[src/rtl/wb_write_queue.sv]
// Write-back queue ahead of the register file: buffers datapath writes, drains them in
// order onto wa3/we3/wd3, and forwards the newest pending value for a lookup address.
module wb_write_queue #(
    parameter int DEPTH = 4,
    parameter int DW    = 8,
    parameter int AW    = 4,
    parameter int NREG  = 8
) (
    input  logic                     clk,
    input  logic                     rst,
    input  logic                     in_valid,
    output logic                     in_ready,
    input  logic [AW-1:0]            in_addr,
    input  logic [DW-1:0]            in_data,
    input  logic                     drain_en,
    output logic [AW-1:0]            wa3,
    output logic                     we3,
    output logic [DW-1:0]            wd3,
    input  logic [AW-1:0]            ra,
    output logic                     fwd_hit,
    output logic [DW-1:0]            fwd_data,
    output logic [$clog2(DEPTH):0]   count,
    output logic                     full,
    output logic                     empty,
    output logic                     addr_err
);

    localparam int PW = $clog2(DEPTH);
    localparam logic [AW:0] NREG_L = (AW+1)'(NREG);

    logic [AW-1:0] q_addr [DEPTH];
    logic [DW-1:0] q_data [DEPTH];
    logic [PW-1:0] head;
    logic [PW-1:0] tail;
    logic [PW:0]   count_nxt;
    logic          push_hs;
    logic          in_range;
    logic          push;
    logic          pop;

    // Handshake completes even for out-of-range addresses; only in-range ones are stored.
    assign in_ready = ~full;
    assign push_hs  = in_valid & ~full;
    assign in_range = {1'b0, in_addr} < NREG_L;
    assign push     = push_hs & in_range;
    assign pop      = drain_en & ~empty;

    always_comb begin
        count_nxt = count;
        if (push && !pop)
            count_nxt = count + (PW+1)'(1);
        else if (pop && !push)
            count_nxt = count - (PW+1)'(1);
    end

    always_ff @(posedge clk) begin
        if (push) begin
            q_addr[tail] <= in_addr;
            q_data[tail] <= in_data;
        end
    end

    always_ff @(posedge clk) begin
        if (rst) begin
            head     <= '0;
            tail     <= '0;
            count    <= '0;
            full     <= 1'b0;
            empty    <= 1'b1;
            addr_err <= 1'b0;
            we3      <= 1'b0;
            wa3      <= '0;
            wd3      <= '0;
        end else begin
            if (push)
                tail <= tail + PW'(1);
            if (pop) begin
                head <= head + PW'(1);
                we3  <= 1'b1;
                wa3  <= q_addr[head];
                wd3  <= q_data[head];
            end else begin
                we3  <= 1'b0;
            end
            if (push_hs && !in_range)
                addr_err <= 1'b1;
            count <= count_nxt;
            full  <= (count_nxt == (PW+1)'(DEPTH));
            empty <= (count_nxt == '0);
        end
    end

    // Scan oldest to youngest so the newest match wins; the output stage is oldest of all.
    always_comb begin
        fwd_hit  = 1'b0;
        fwd_data = '0;
        if ({1'b0, ra} < NREG_L) begin
            if (we3 && (wa3 == ra)) begin
                fwd_hit  = 1'b1;
                fwd_data = wd3;
            end
            for (int k = 0; k < DEPTH; k++) begin
                if (((PW+1)'(k) < count) && (q_addr[head + PW'(k)] == ra)) begin
                    fwd_hit  = 1'b1;
                    fwd_data = q_data[head + PW'(k)];
                end
            end
        end
    end

endmodule
[config.mk]
export PLATFORM = ihp-sg13g2
export DESIGN_NAME = wb_write_queue
export DESIGN_NICKNAME = d
export VERILOG_FILES = /design/src/rtl/wb_write_queue.sv
export SDC_FILE = /design/constraint.sdc
export NUM_CORES = 1
export LEC_CHECK = 0
export BUFFER_PORTS_ARGS = -buffer_cell sg13g2_buf_2
export CAP_MARGIN = 25
export CORE_ASPECT_RATIO = 0.6
export CORE_UTILIZATION = 23
export DETAILED_ROUTE_END_ITERATION = 16
export PLACE_DENSITY = 0.49
export SETUP_SLACK_MARGIN = 0.02
export SKIP_CTS_REPAIR_TIMING = 1
export SYNTH_ARGS = -nofsm -noshare
export SYNTH_HDL_FRONTEND = slang
export SYNTH_SLANG_ARGS = --single-unit
[constraint.sdc]
create_clock -name clk -period 1.8 [get_ports clk]
set_input_delay 0.09 -clock clk [delete_from_list [all_inputs] [get_ports clk]]
set_output_delay 0.09 -clock clk [all_outputs]
set_load 0.02 [all_outputs]
Yosys cells after proc, flatten, opt, wreduce, memory -nomap -nowiden
Memory sizes are Yosys's and may differ from the RTL's. A register that Yosys moved wholly into a read port is not among the register bits.
Index checks and enable logic that the tools add are counted.
Storage, ports and cells
  register bits after elaboration: 23
  latch bits: 0
  RAM bits: 48
  memory bits (read-only): 0
  input bits: 20
  word-level logic and storage cells: 67
  memories: 2
Operators by class
  add/subtract/negate cells: 6
  $mul: 0
  divide/modulo/power cells: 0
  magnitude comparators: 6
  eq/ne operators: 6
  shifts and indexed selects: 0
  muxes and demuxes: 21
  bitwise logic cells: 5
  reductions and logical operators: 12
Memories
  q_data: depth 4, bits a word 8, rd ports 4, clocked after memory_dff 1, wr ports 1, RTL line 32  | logic [DW-1:0] q_data [DEPTH];
  q_addr: depth 4, bits a word 4, rd ports 4, clocked after memory_dff 1, wr ports 1, RTL line 31  | logic [AW-1:0] q_addr [DEPTH];
Operator list (number)
  $mux W8: 6
  $eq A4 B4 Y1: 5
  $mux W1: 9
  $logic_and A1 B1 Y1: 8
  $lt A4 B4 Y1 const B: 2
  $mux W2: 4
  $lt A1 B3 Y1 const A: 2
  $lt A2 B3 Y1 const A: 2
  $mux W3: 2
  $add A2 B1 Y2 const B: 2
  $add A2 B2 Y2 const B: 2
  $add A3 B1 Y3 const B: 1
  $and A1 B1 Y1: 3
  $eq A3 B3 Y1 const B: 1
  $logic_not A1 Y1: 3
  $logic_not A3 Y1: 1
  $sub A3 B1 Y3 const B: 1
  $not A1 Y1: 2

Logic depth before layout (Yosys ltp)
Gate-level depths: netlist of the first run.
  word-level depth: 8
  mapped depth: 10
  gate-level depth less buffers: 6

Worst setup path before layout of the first run
OpenSTA, ideal clock, no wires.
  path type: register to output
  start: register head[0]
  end: output port fwd_data[0]
  data arrival time: 1.336 ns
  slack: 0.374 ns
  stages on the path, launching flop included: 10
  path buffers: 3
  cells stage by stage: dfrbpq_1 buf_16 mux4_1 xnor2_1 nand4_1 buf_2 buf_2 or2_2 and4_1 nor3_2
On the way
  cells in the longest elaborated chain, start to end: 8
  elaborated cells between the ends (all ways): 15
Ends and longest elaborated chain
  start, declared: RTL line 33  | logic [PW-1:0] head;
  start signal, assigned: RTL line 78  | head <= head + PW'(1);
  $add A2 B1 Y2: RTL line 103, 105
  $mem_v2 Z4 W4
  $eq A4 B4 Y1: RTL line 103  | if (((PW+1)'(k) < count) && (q_addr[head + PW'(k)] == ra)) begin
  $logic_and A1 B1 Y1: RTL line 103
  $mux W8 (2 in series): RTL line 103
  $mux W8 (*): RTL line 103
  $mux W8 (*): RTL line 97  | if ({1'b0, ra} < NREG_L) begin
  end, declared: RTL line 21  | output logic [DW-1:0] fwd_data,
Every way passes the cells marked *; elsewhere a longest branch is shown, timed or not.

==> results of run 1 <==
synthesized netlist by cell type, types with 6 or more instances:
library cell / number / area [um^2]
mux4_1: 48 / 1830
o21ai_1: 26 / 236
a22oi_1: 11 / 119
buf_8: 9 / 212
nand2_1: 36 / 261
nor3_1: 16 / 145
nor2_1: 15 / 109
buf_1: 14 / 102
xnor2_1: 19 / 276
nand3b_1: 8 / 102
a21oi_1: 25 / 227
dfrbpq_1: 73 / 3580
inv_1: 13 / 70.8
nor2b_1: 14 / 127
xor2_1: 6 / 87.1
buf_2: 9 / 81.6
or2_1: 8 / 72.6
and4_1: 9 / 131
mux2_1: 46 / 835
metal layers:
metal	vias to the layer above	share of wire	track usage
Metal1	2035	-	-
Metal2	1878	0.44	0.102
Metal3	52	0.54	0.105
Metal4	0	0.017	0
Metal5	-	0	0
critical path: stages (launching register included):
cell	delay (ns)
dfrbpq_2	0.25
mux4_1	0.29
xnor2_1	0.13
nand4_1	0.15
buf_4	0.13
o21ai_1	0.24
and4_1	0.22
nor3_2	0.04
buf_2	0.11
kinds of logic after synthesis:
| family | Yosys count | share of synthesized area |
|---|---|---|
| other | 1 | 0.000797 |
| AOI/OAI and AO/OA | 62 | 0.0639 |
| and+or+nand+nor | 132 | 0.135 |
| DFF | 73 | 0.393 |
| xor gates and xnor gates | 25 | 0.0399 |
| buffers and inverters | 54 | 0.0749 |
| muxes | 94 | 0.293 |
per-stage QoR:
| step | worst slack (ns) | hold WS (ns) |
|---|---|---|
| 2_1_floorplan | 0.374 | 0.219 |
| 3_5_place_dp | -0.106 | 0.258 |
| 6_report | -0.146 | 0.0249 |
| 3_3_place_gp | -0.0813 | 0.254 |
| 5_1_grt | -0.254 | 0.0258 |
| 4_1_cts | -0.443 | -0.0779 |
sequential cells by signal (all words and copies together) (netlist names), 2 cells and up, named ones only:
register / flops
q_data: 32
q_addr: 16
wa3: 4
wd3: 8
count: 3
tail: 2
head: 2
cell type report:
class / instances / area (um^2)
fillers: 2591 / 27500
flip-flops and latches: 73 / 3580
clock buffers: 17 / 749
clock inverters: 7 / 38.1
tie cells: 73 / 530
inverters: 14 / 78.0
repair buffers: 137 / 1410
multi-input cells: 313 / 4900
power groups by stage:
stage	combinational, mW	clock [mW]	sequential, mW
finish	1.28	1.94	2.85
global route	1.38	2.04	2.88
CTS	1.21	1.96	2.84
detailed placement	1.20	0	2.86
global placement	1.19	0	2.83
floorplan	0.955	0	2.78
worst paths after layout:
path / slack [ns] / end / cells after the start / start
setup reg to reg: 0.44 / q_data[0][4]$_DFFE_PP_ / 5 / full$_SDFF_PP0_
hold / removal: 0.02 / addr_err$_SDFFE_PP0P_ / 3 / in_addr[3]
hold reg to reg: 0.29 / addr_err$_SDFFE_PP0P_ / 2 / addr_err$_SDFFE_PP0P_
setup / recovery: -0.15 / fwd_data[7] / 8 / flop
placed cells by master (no fill, tap or decap), types with 8 or more instances in the layout:
cell            n
buf_1          47
buf_2          63
xnor2_1        19
a21oi_1        24
nor3_1         10
nand2_1        36
and4_1          9
dfrbpq_1       70
nor2b_1        14
mux4_1         48
inv_1          20
a22oi_1        11
buf_16         16
tiehi          73
dlygate4sd3_1  12
nor3_2         10
nand3b_1        8
mux2_1         46
o21ai_1        26
nor2_1         15
buf_8          10
or2_1           8
==> summary.txt, run 1 <==
status: finished with violations
failing checks: max-fanout violations, negative setup slack
Comb pwr share: 0.211
routed length on Metal2: 9500 um
net count reported at finish: 649
VDD IR-drop max: 14,800 uV
switching power total: 1.39 mW
Overall Global Routing Usage: 0.0521
row cnt: 40
vertical die dimension: 189 um
worst-path fanout max: 7
kind of capture point of the worst setup path: primary output
Metal4 routed wirelength: 373 um
power density normalized to cell area: 537 nW/um^2
Layout Cells excl Fill: 634
count of endpoints failing hold in the final timing report: 0
post-synth cell types: 32
number of global-route vias before repair: 4,184
Finished Cell Area: 11,300 um^2
minimum period implied by the final worst setup slack: 1.95 ns
register area share after synthesis: 0.393
worst hold-check path type: in -> reg
Antenna Violating Nets Remaining: 0
DRC viols: 0
last weighted congestion value of the routability-driven placer: 0.469
unrepaired setup endpoints after global routing: yes
clock root buffer: buf_8
final worst slack: -0.146 ns
inserted tap cell count: 0
number of optimization iterations in the first detailed-route pass: 4
Sum Neg Setup Slack: -0.772 ns
pin count of the biggest net entering global routing: 17
fraction of final layout cells sized beyond drive strength 1: 0.183
Iter 0 DRT Violations: 168
sequential power share: 0.469
Placed Instances: 586
Port Buf Inserts: 48
Synth Instances: 441
diodes inserted: 0
post-synthesis area per instance: 20.6 um^2
register clock-pin slew on the reported worst setup and hold paths: 0.03 ns
slew at the pin with the worst max-slew slack: 0.320 ns
part of the cycle the worst path needs: 1.08
max cap viols: 0
total clock buffers created by CTS: 17
sum of routed wire length over all layers: 21,700 um
Via density: 6.25
leak pwr: 1780 nW
Worst Clk Skew: 0.00660 ns
Final HPWL DP: 17,000 um
Max H-tree Level: 4
Metal3 routed wirelength: 11,800 um
number of sinks handled by clock tree synthesis: 73
launching element type of the critical path: flop
I/O pin count: 49
Syn Std Cell Area: 9110 um^2
Max Freq: 514 MHz
net switching fraction of the power: 0.229
area enclosed by the die boundary: 55,200 um^2
worst-case clock buffer depth: 2
PnR Total Power: 6.06 mW
CP arrival: 1.86 ns
headroom to the max-slew limit: 0.872
Ys Warns: 1
first-pass GRT wire length: 31,900 um
clock network power share: 0.319
worst path required time: 1.71 ns
total of endpoints with negative setup slack in the final report: 9
cell area after placement: 10,100 um^2
overflow left after global routing: 0
Crit Path Class: reg -> out
core region area: 38,800 um^2
Most used DFF post-synth: dfrbpq_1
Seq cells post-synth: 73
initial standard-cell utilization of the core: 0.235
Area Growth Syn to Fin: 23.9%
fin. max-slew vios: 0
clock tree from TritonCTS: built
via count: 3,965
initial antenna violation count: 0
die boundary width: 292 um
max-fanout violation count: 1
clock insertion delay at the later pin of the skew report: 0.30 ns
Int Pwr: 4.67 mW
fraction of the core area covered by cells at the end of the flow: 0.291
routed wirelength normalized by instance count: 34.2 um
(Power assumes the default switching activity.)
==> run 2, diff against run 1 <==
Settings changed: PLACE_DENSITY 0.49 to 0.48.
==> summary.txt, run 2 (synthesis gave the netlist of run 1 again) <==
via count: 3,888 (was 3,965)
fillcell total: 2,577 (was 2,591)
unrepaired setup endpoints after global routing: yes (unchanged)
headroom to the max-slew limit: 0.817 (was 0.872)
Port Buf Inserts: 48 (unchanged)
clock root buffer: buf_8 (unchanged)
cell with the largest stage delay on the worst path: mux4_1 (unchanged)
VDD IR-drop max: 4820 uV (was 14,800 uV)
Overall Global Routing Usage: 0.0511 (was 0.0521)
worst-case clock buffer depth: 2 (unchanged)
fin. max-slew vios: 0 (unchanged)
clock insertion delay at the later pin of the skew report: 0.30 ns (about the same)
first-pass GRT wire length: 31,300 um (was 31,900 um)
gate family responsible for the most delay along the worst path: simple AND/OR/NAND/NOR gates (unchanged)
minimum period implied by the final worst setup slack: 1.94 ns (was 1.95 ns)
launching element type of the critical path: flop (unchanged)
buffers plus inverters on the worst setup path: 3 (was 2)
DRC viols: 0 (unchanged)
number of sinks handled by clock tree synthesis: 73 (unchanged)
registers with the most flip-flops: q_data: 32 flops, q_addr: 16 flops, wd3: 8 flops (unchanged)
area enclosed by the die boundary: 55,200 um^2 (unchanged)
overflow left after global routing: 0 (unchanged)
number of global-route vias before repair: 4,239 (was 4,184)
power density normalized to cell area: 540 nW/um^2 (was 537 nW/um^2)
die boundary width: 292 um (unchanged)
sum of routed wire length over all layers: 21,500 um (was 21,700 um)
max-fanout violation count: 1 (unchanged)
worst path required time: 1.71 ns (about the same)
status: finished with violations (unchanged)
Final HPWL DP: 16,900 um (was 17,000 um)
Max H-tree Level: 4 (unchanged)
initial antenna violation count: 0 (unchanged)
Worst Clk Skew: 0.00701 ns (was 0.00660 ns)
Area Growth Syn to Fin: 23.6% (was 23.9%)
top register by number of flip-flops: q_data (unchanged)
row cnt: 40 (unchanged)
fraction of final layout cells sized beyond drive strength 1: 0.177 (was 0.183)
critical path's largest stage delay: 0.29 ns (about the same)
part of the cycle the worst path needs: 1.08 (about the same)
commonest cells after routing, fill and taps aside: tiehi (73), dfrbpq_1 (72), buf_2 (59), buf_1 (53), mux4_1 (48) (was tiehi (73), dfrbpq_1 (70), buf_2 (63), mux4_1 (48), buf_1 (47))
total clock buffers created by CTS: 17 (unchanged)
cell-by-cell listing of the critical path: buf_8, mux4_1, xnor2_1, nand4_1, buf_4, o21ai_1, and4_1, nor3_2, buf_2 (was mux4_1, xnor2_1, nand4_1, buf_4, o21ai_1, and4_1, nor3_2, buf_2)
leading cell type in the layout, fill and taps excluded: tiehi (unchanged)
count of endpoints failing hold in the final timing report: 0 (unchanged)
inserted tap cell count: 0 (unchanged)
kind of capture point of the worst setup path: primary output (unchanged)
vertical die dimension: 189 um (unchanged)
number of optimization iterations in the first detailed-route pass: 4 (unchanged)
failing checks: max-fanout violations, negative setup slack (unchanged)
Sum Neg Setup Slack: -0.912 ns (was -0.772 ns)
pin count of the biggest net entering global routing: 17 (unchanged)
core region area: 38,800 um^2 (unchanged)
I/O pin count: 49 (unchanged)
slew at the pin with the worst max-slew slack: 0.458 ns (was 0.320 ns)
Crit Path Class: reg -> out (unchanged)
net count reported at finish: 649 (unchanged)
Antenna Violating Nets Remaining: 0 (unchanged)
CP arrival: 1.85 ns (was 1.86 ns)
initial standard-cell utilization of the core: 0.235 (unchanged)
final worst slack: -0.138 ns (was -0.146 ns)
leak pwr: 1790 nW (was 1780 nW)
clock tree from TritonCTS: built (unchanged)
routed wirelength normalized by instance count: 33.8 um (was 34.2 um)
placement-stage worst setup slack: -0.0736 ns (was -0.106 ns)
number of flip-flops in the largest register: 32 (unchanged)
last weighted congestion value of the routability-driven placer: 0.466 (was 0.469)
register clock-pin slew on the reported worst setup and hold paths: 0.03 ns (about the same)
Max Freq: 516 MHz (was 514 MHz)
worst-path fanout max: 8 (was 7)
Via density: 6.13 (was 6.25)
Iter 0 DRT Violations: 118 (was 168)
max cap viols: 0 (unchanged)
total of endpoints with negative setup slack in the final report: 9 (unchanged)
diodes inserted: 0 (unchanged)
worst hold-check path type: in -> reg (unchanged)
==> run 2: cell count changes in the layout (fill, tap and decap cells not counted), moves of 2 or more <==
cell,previous run,this run
buf_1,47,53
dlygate4sd3_1,12,7
buf_2,63,59
buf_4,6,8
dfrbpq_1,70,72
dfrbpq_2,3,1
==> run 2: worst reg2reg max path, delay by kind of cell (launching register included) <==
kind,cells,stage delay [ns]
DFF,1,0.19
buffers and inverters,1,0.27
and+or+nand+nor,4,0.55
muxes,1,0.23
==> run 2: final timing paths <==
| check | from | to | slack, ns | cells past startpoint |
|---|---|---|---|---|
| worst max-delay path | flop | fwd_data[4] | -0.14 | 9 |
| worst min-delay path | in_data[4] | q_data[1][4]$_DFFE_PP_ | 0.02 | 2 |
| worst max register to register | full$_SDFF_PP0_ | q_data[1][2]$_DFFE_PP_ | 0.43 | 6 |
| worst min register to register | addr_err$_SDFFE_PP0P_ | addr_err$_SDFFE_PP0P_ | 0.29 | 2 |
==> run 2: metal layers <==
layer,track usage,routed length (um)
Metal2,0.0977,9300
Metal3,0.105,11900
Metal4,0,235
Metal5,0,0
==> run 2: layout make-up <==
class / count / area, um^2 / area share
clock buffers: 17 / 749 / 0.0666
clock inverters: 7 / 38.1 / 0.00339
inverters: 14 / 78.0 / 0.00693
multi-input cells: 313 / 4890 / 0.435
flip-flops and latches: 73 / 3580 / 0.318
tie cells: 73 / 530 / 0.0471
repair buffers: 137 / 1390 / 0.123
==> run 2: power breakdown <==
part	internal, mW	total, mW	switching, mW
Sequential	2.59	2.83	0.231
Combinational	0.755	1.32	0.565
Clock	1.34	1.94	0.594
Total	4.69	6.08	1.39
==> run 2: per-stage QoR <==
step                      hold WS [ns]  instances  power (mW)  cell area [um^2]   util
after floorplan                  0.219        513        3.74              9630      -
after global placement           0.272        588        4.06             10100  0.260
after detailed placement         0.288        588        4.09             10100  0.260
after CTS                      -0.0243        612        6.04             10900  0.280
after global routing           0.00300        634        6.31             11300  0.290
final                           0.0179        634        6.08             11300  0.290
==> run 3, diff against run 2 <==
Settings changed: REMOVE_ABC_BUFFERS from default to 1.
==> summary.txt, run 3 (synthesis gave the netlist of run 1 again) <==
registers with the most flip-flops: q_data: 32 flops, q_addr: 16 flops, wd3: 8 flops (unchanged)
fin. max-slew vios: 0 (unchanged)
top register by number of flip-flops: q_data (unchanged)
number of optimization iterations in the first detailed-route pass: 4 (unchanged)
global-route layer with the greatest usage: Metal2 (was Metal3)
Max H-tree Level: 4 (unchanged)
Metal3 layer usage reported by global route: 0.102 (was 0.105)
Via density: 6.25 (was 6.13)
area enclosed by the die boundary: 55,200 um^2 (unchanged)
unrepaired setup endpoints after global routing: yes (unchanged)
status: finished with violations (unchanged)
pin count of the biggest net entering global routing: 17 (unchanged)
core region area: 38,800 um^2 (unchanged)
last weighted congestion value of the routability-driven placer: 0.462 (was 0.466)
total clock buffers created by CTS: 17 (unchanged)
slew at the pin with the worst max-slew slack: 0.369 ns (was 0.458 ns)
Global Route Metal4 Usage: 0.00117 (was 0)
Worst Clk Skew: 0.00192 ns (was 0.00701 ns)
overflow left after global routing: 0 (unchanged)
headroom to the max-slew limit: 0.853 (was 0.817)
minimum period implied by the final worst setup slack: 1.96 ns (was 1.94 ns)
worst path required time: 1.71 ns (about the same)
I/O pin count: 49 (unchanged)
CP arrival: 1.87 ns (was 1.85 ns)
VDD IR-drop max: 3330 uV (was 4820 uV)
clock tree from TritonCTS: built (unchanged)
Crit Path Class: reg -> out (unchanged)
via count: 3,923 (was 3,888)
final worst slack: -0.164 ns (was -0.138 ns)
Metal2 track demand over resource in global routing: 0.108 (was 0.0977)
inserted tap cell count: 0 (unchanged)
initial standard-cell utilization of the core: 0.235 (unchanged)
clock insertion delay at the later pin of the skew report: 0.30 ns (about the same)
number of flip-flops in the largest register: 32 (unchanged)
clock root buffer: buf_8 (unchanged)
count of endpoints failing hold in the final timing report: 0 (unchanged)
cell-by-cell listing of the critical path: buf_16, mux4_1, xnor2_1, nand4_1, buf_8, buf_8, o21ai_1, a21oi_1, nor3_2, buf_2 (was buf_8, mux4_1, xnor2_1, nand4_1, buf_4, o21ai_1, and4_1, nor3_2, buf_2)
Antenna Violating Nets Remaining: 0 (unchanged)
PnR Total Power: 6.07 mW (was 6.08 mW)
leak pwr: 1780 nW (was 1790 nW)
Max Freq: 509 MHz (was 516 MHz)
net count reported at finish: 643 (was 649)
max-fanout violation count: 1 (unchanged)
fraction of final layout cells sized beyond drive strength 1: 0.191 (was 0.177)
max cap viols: 0 (unchanged)
vertical die dimension: 189 um (unchanged)
Overall Global Routing Usage: 0.0527 (was 0.0511)
initial antenna violation count: 0 (unchanged)
routed wirelength normalized by instance count: 34.8 um (was 33.8 um)
cell with the largest stage delay on the worst path: dfrbpq_2 (was mux4_1)
failing checks: max-fanout violations, negative setup slack (unchanged)
Port Buf Inserts: 48 (unchanged)
Finished Cell Area: 11,300 um^2 (about the same)
number of global-route vias before repair: 4,200 (was 4,239)
die boundary width: 292 um (unchanged)
Area Growth Syn to Fin: 24.5% (was 23.6%)
total of endpoints with negative setup slack in the final report: 9 (unchanged)
commonest cells after routing, fill and taps aside: tiehi (73), dfrbpq_1 (69), buf_2 (61), mux4_1 (48), mux2_1 (46) (was tiehi (73), dfrbpq_1 (72), buf_2 (59), buf_1 (53), mux4_1 (48))
Metal3 routed wirelength: 11,400 um (was 11,900 um)
DRC viols: 0 (unchanged)
kind of capture point of the worst setup path: primary output (unchanged)
sum of routed wire length over all layers: 21,800 um (was 21,500 um)
most common cell type on the critical path: buf_8
row cnt: 40 (unchanged)
Iter 0 DRT Violations: 162 (was 118)
leading cell type in the layout, fill and taps excluded: tiehi (unchanged)
worst hold-check path type: in -> reg (unchanged)
routed length on Metal2: 10,100 um (was 9300 um)
critical path's largest stage delay: 0.22 ns (was 0.29 ns)
worst-case clock buffer depth: 2 (unchanged)
power density normalized to cell area: 535 nW/um^2 (was 540 nW/um^2)
register clock-pin slew on the reported worst setup and hold paths: 0.03 ns (about the same)
Final HPWL DP: 16,700 um (was 16,900 um)
launching element type of the critical path: flop (unchanged)
cell area after placement: 10,000 um^2 (was 10,100 um^2)
diodes inserted: 0 (unchanged)
worst-path fanout max: 8 (unchanged)
Sum Neg Setup Slack: -1.01 ns (was -0.912 ns)
first-pass GRT wire length: 32,200 um (was 31,300 um)
number of sinks handled by clock tree synthesis: 73 (unchanged)
part of the cycle the worst path needs: 1.09 (was 1.08)
Metal4 routed wirelength: 322 um (was 235 um)
-- run 3: cell type report --
type | count | area (um^2)
timing repair buffer | 131 | 1450
inverter | 14 | 78.0
sequential | 73 | 3580
fill | 2568 | 27400
tie | 73 | 530
clock inverter | 7 | 38.1
multi-input combinational | 313 | 4910
clock buffer | 17 | 749
-- run 3: final timing paths --
path                              start                     end  slack [ns]  cells past startpoint
hold / removal               in_addr[3]   addr_err$_SDFFE_PP0P_        0.03                      3
setup reg to reg        full$_SDFF_PP0_  q_data[1][3]$_DFFE_PP_        0.36                      6
setup / recovery   head[0]$_SDFFE_PP0P_             fwd_data[5]       -0.16                     10
hold reg to reg   addr_err$_SDFFE_PP0P_   addr_err$_SDFFE_PP0P_        0.29                      2
-- run 3: metal layers --
metal / part of all wire / up-vias
Metal1: - / 2028
Metal2: 0.46 / 1829
Metal3: 0.52 / 64
Metal4: 0.015 / 2
Metal5: 0.000046 / -
-- run 3: report_power, final --
group / internal, mW / switching, mW
clock network: 1.34 / 0.601
logic: 0.748 / 0.540
registers: 2.60 / 0.243
-- run 3: through the flow --
stage          utilization  instances  hold WS [ns]  worst slack, ns
2_1_floorplan            -        473         0.143           -0.994
3_3_place_gp         0.259        577         0.274          -0.0103
3_5_place_dp         0.259        577         0.286          -0.0139
4_1_cts              0.279        601       -0.0350           -0.373
5_1_grt              0.293        628        0.0110           -0.275
6_report             0.293        628        0.0262           -0.164
-- run 3: worst max-delay path: cells and delay by family (launching register included) --
family / cells / cell delay, ns
AO/OA/AOI/OAI: 2 / 0.17
flip-flops: 1 / 0.22
AND/OR/NAND/NOR: 2 / 0.36
multiplexers: 1 / 0.22
XOR/XNOR: 1 / 0.12
buffers and inverters: 4 / 0.47
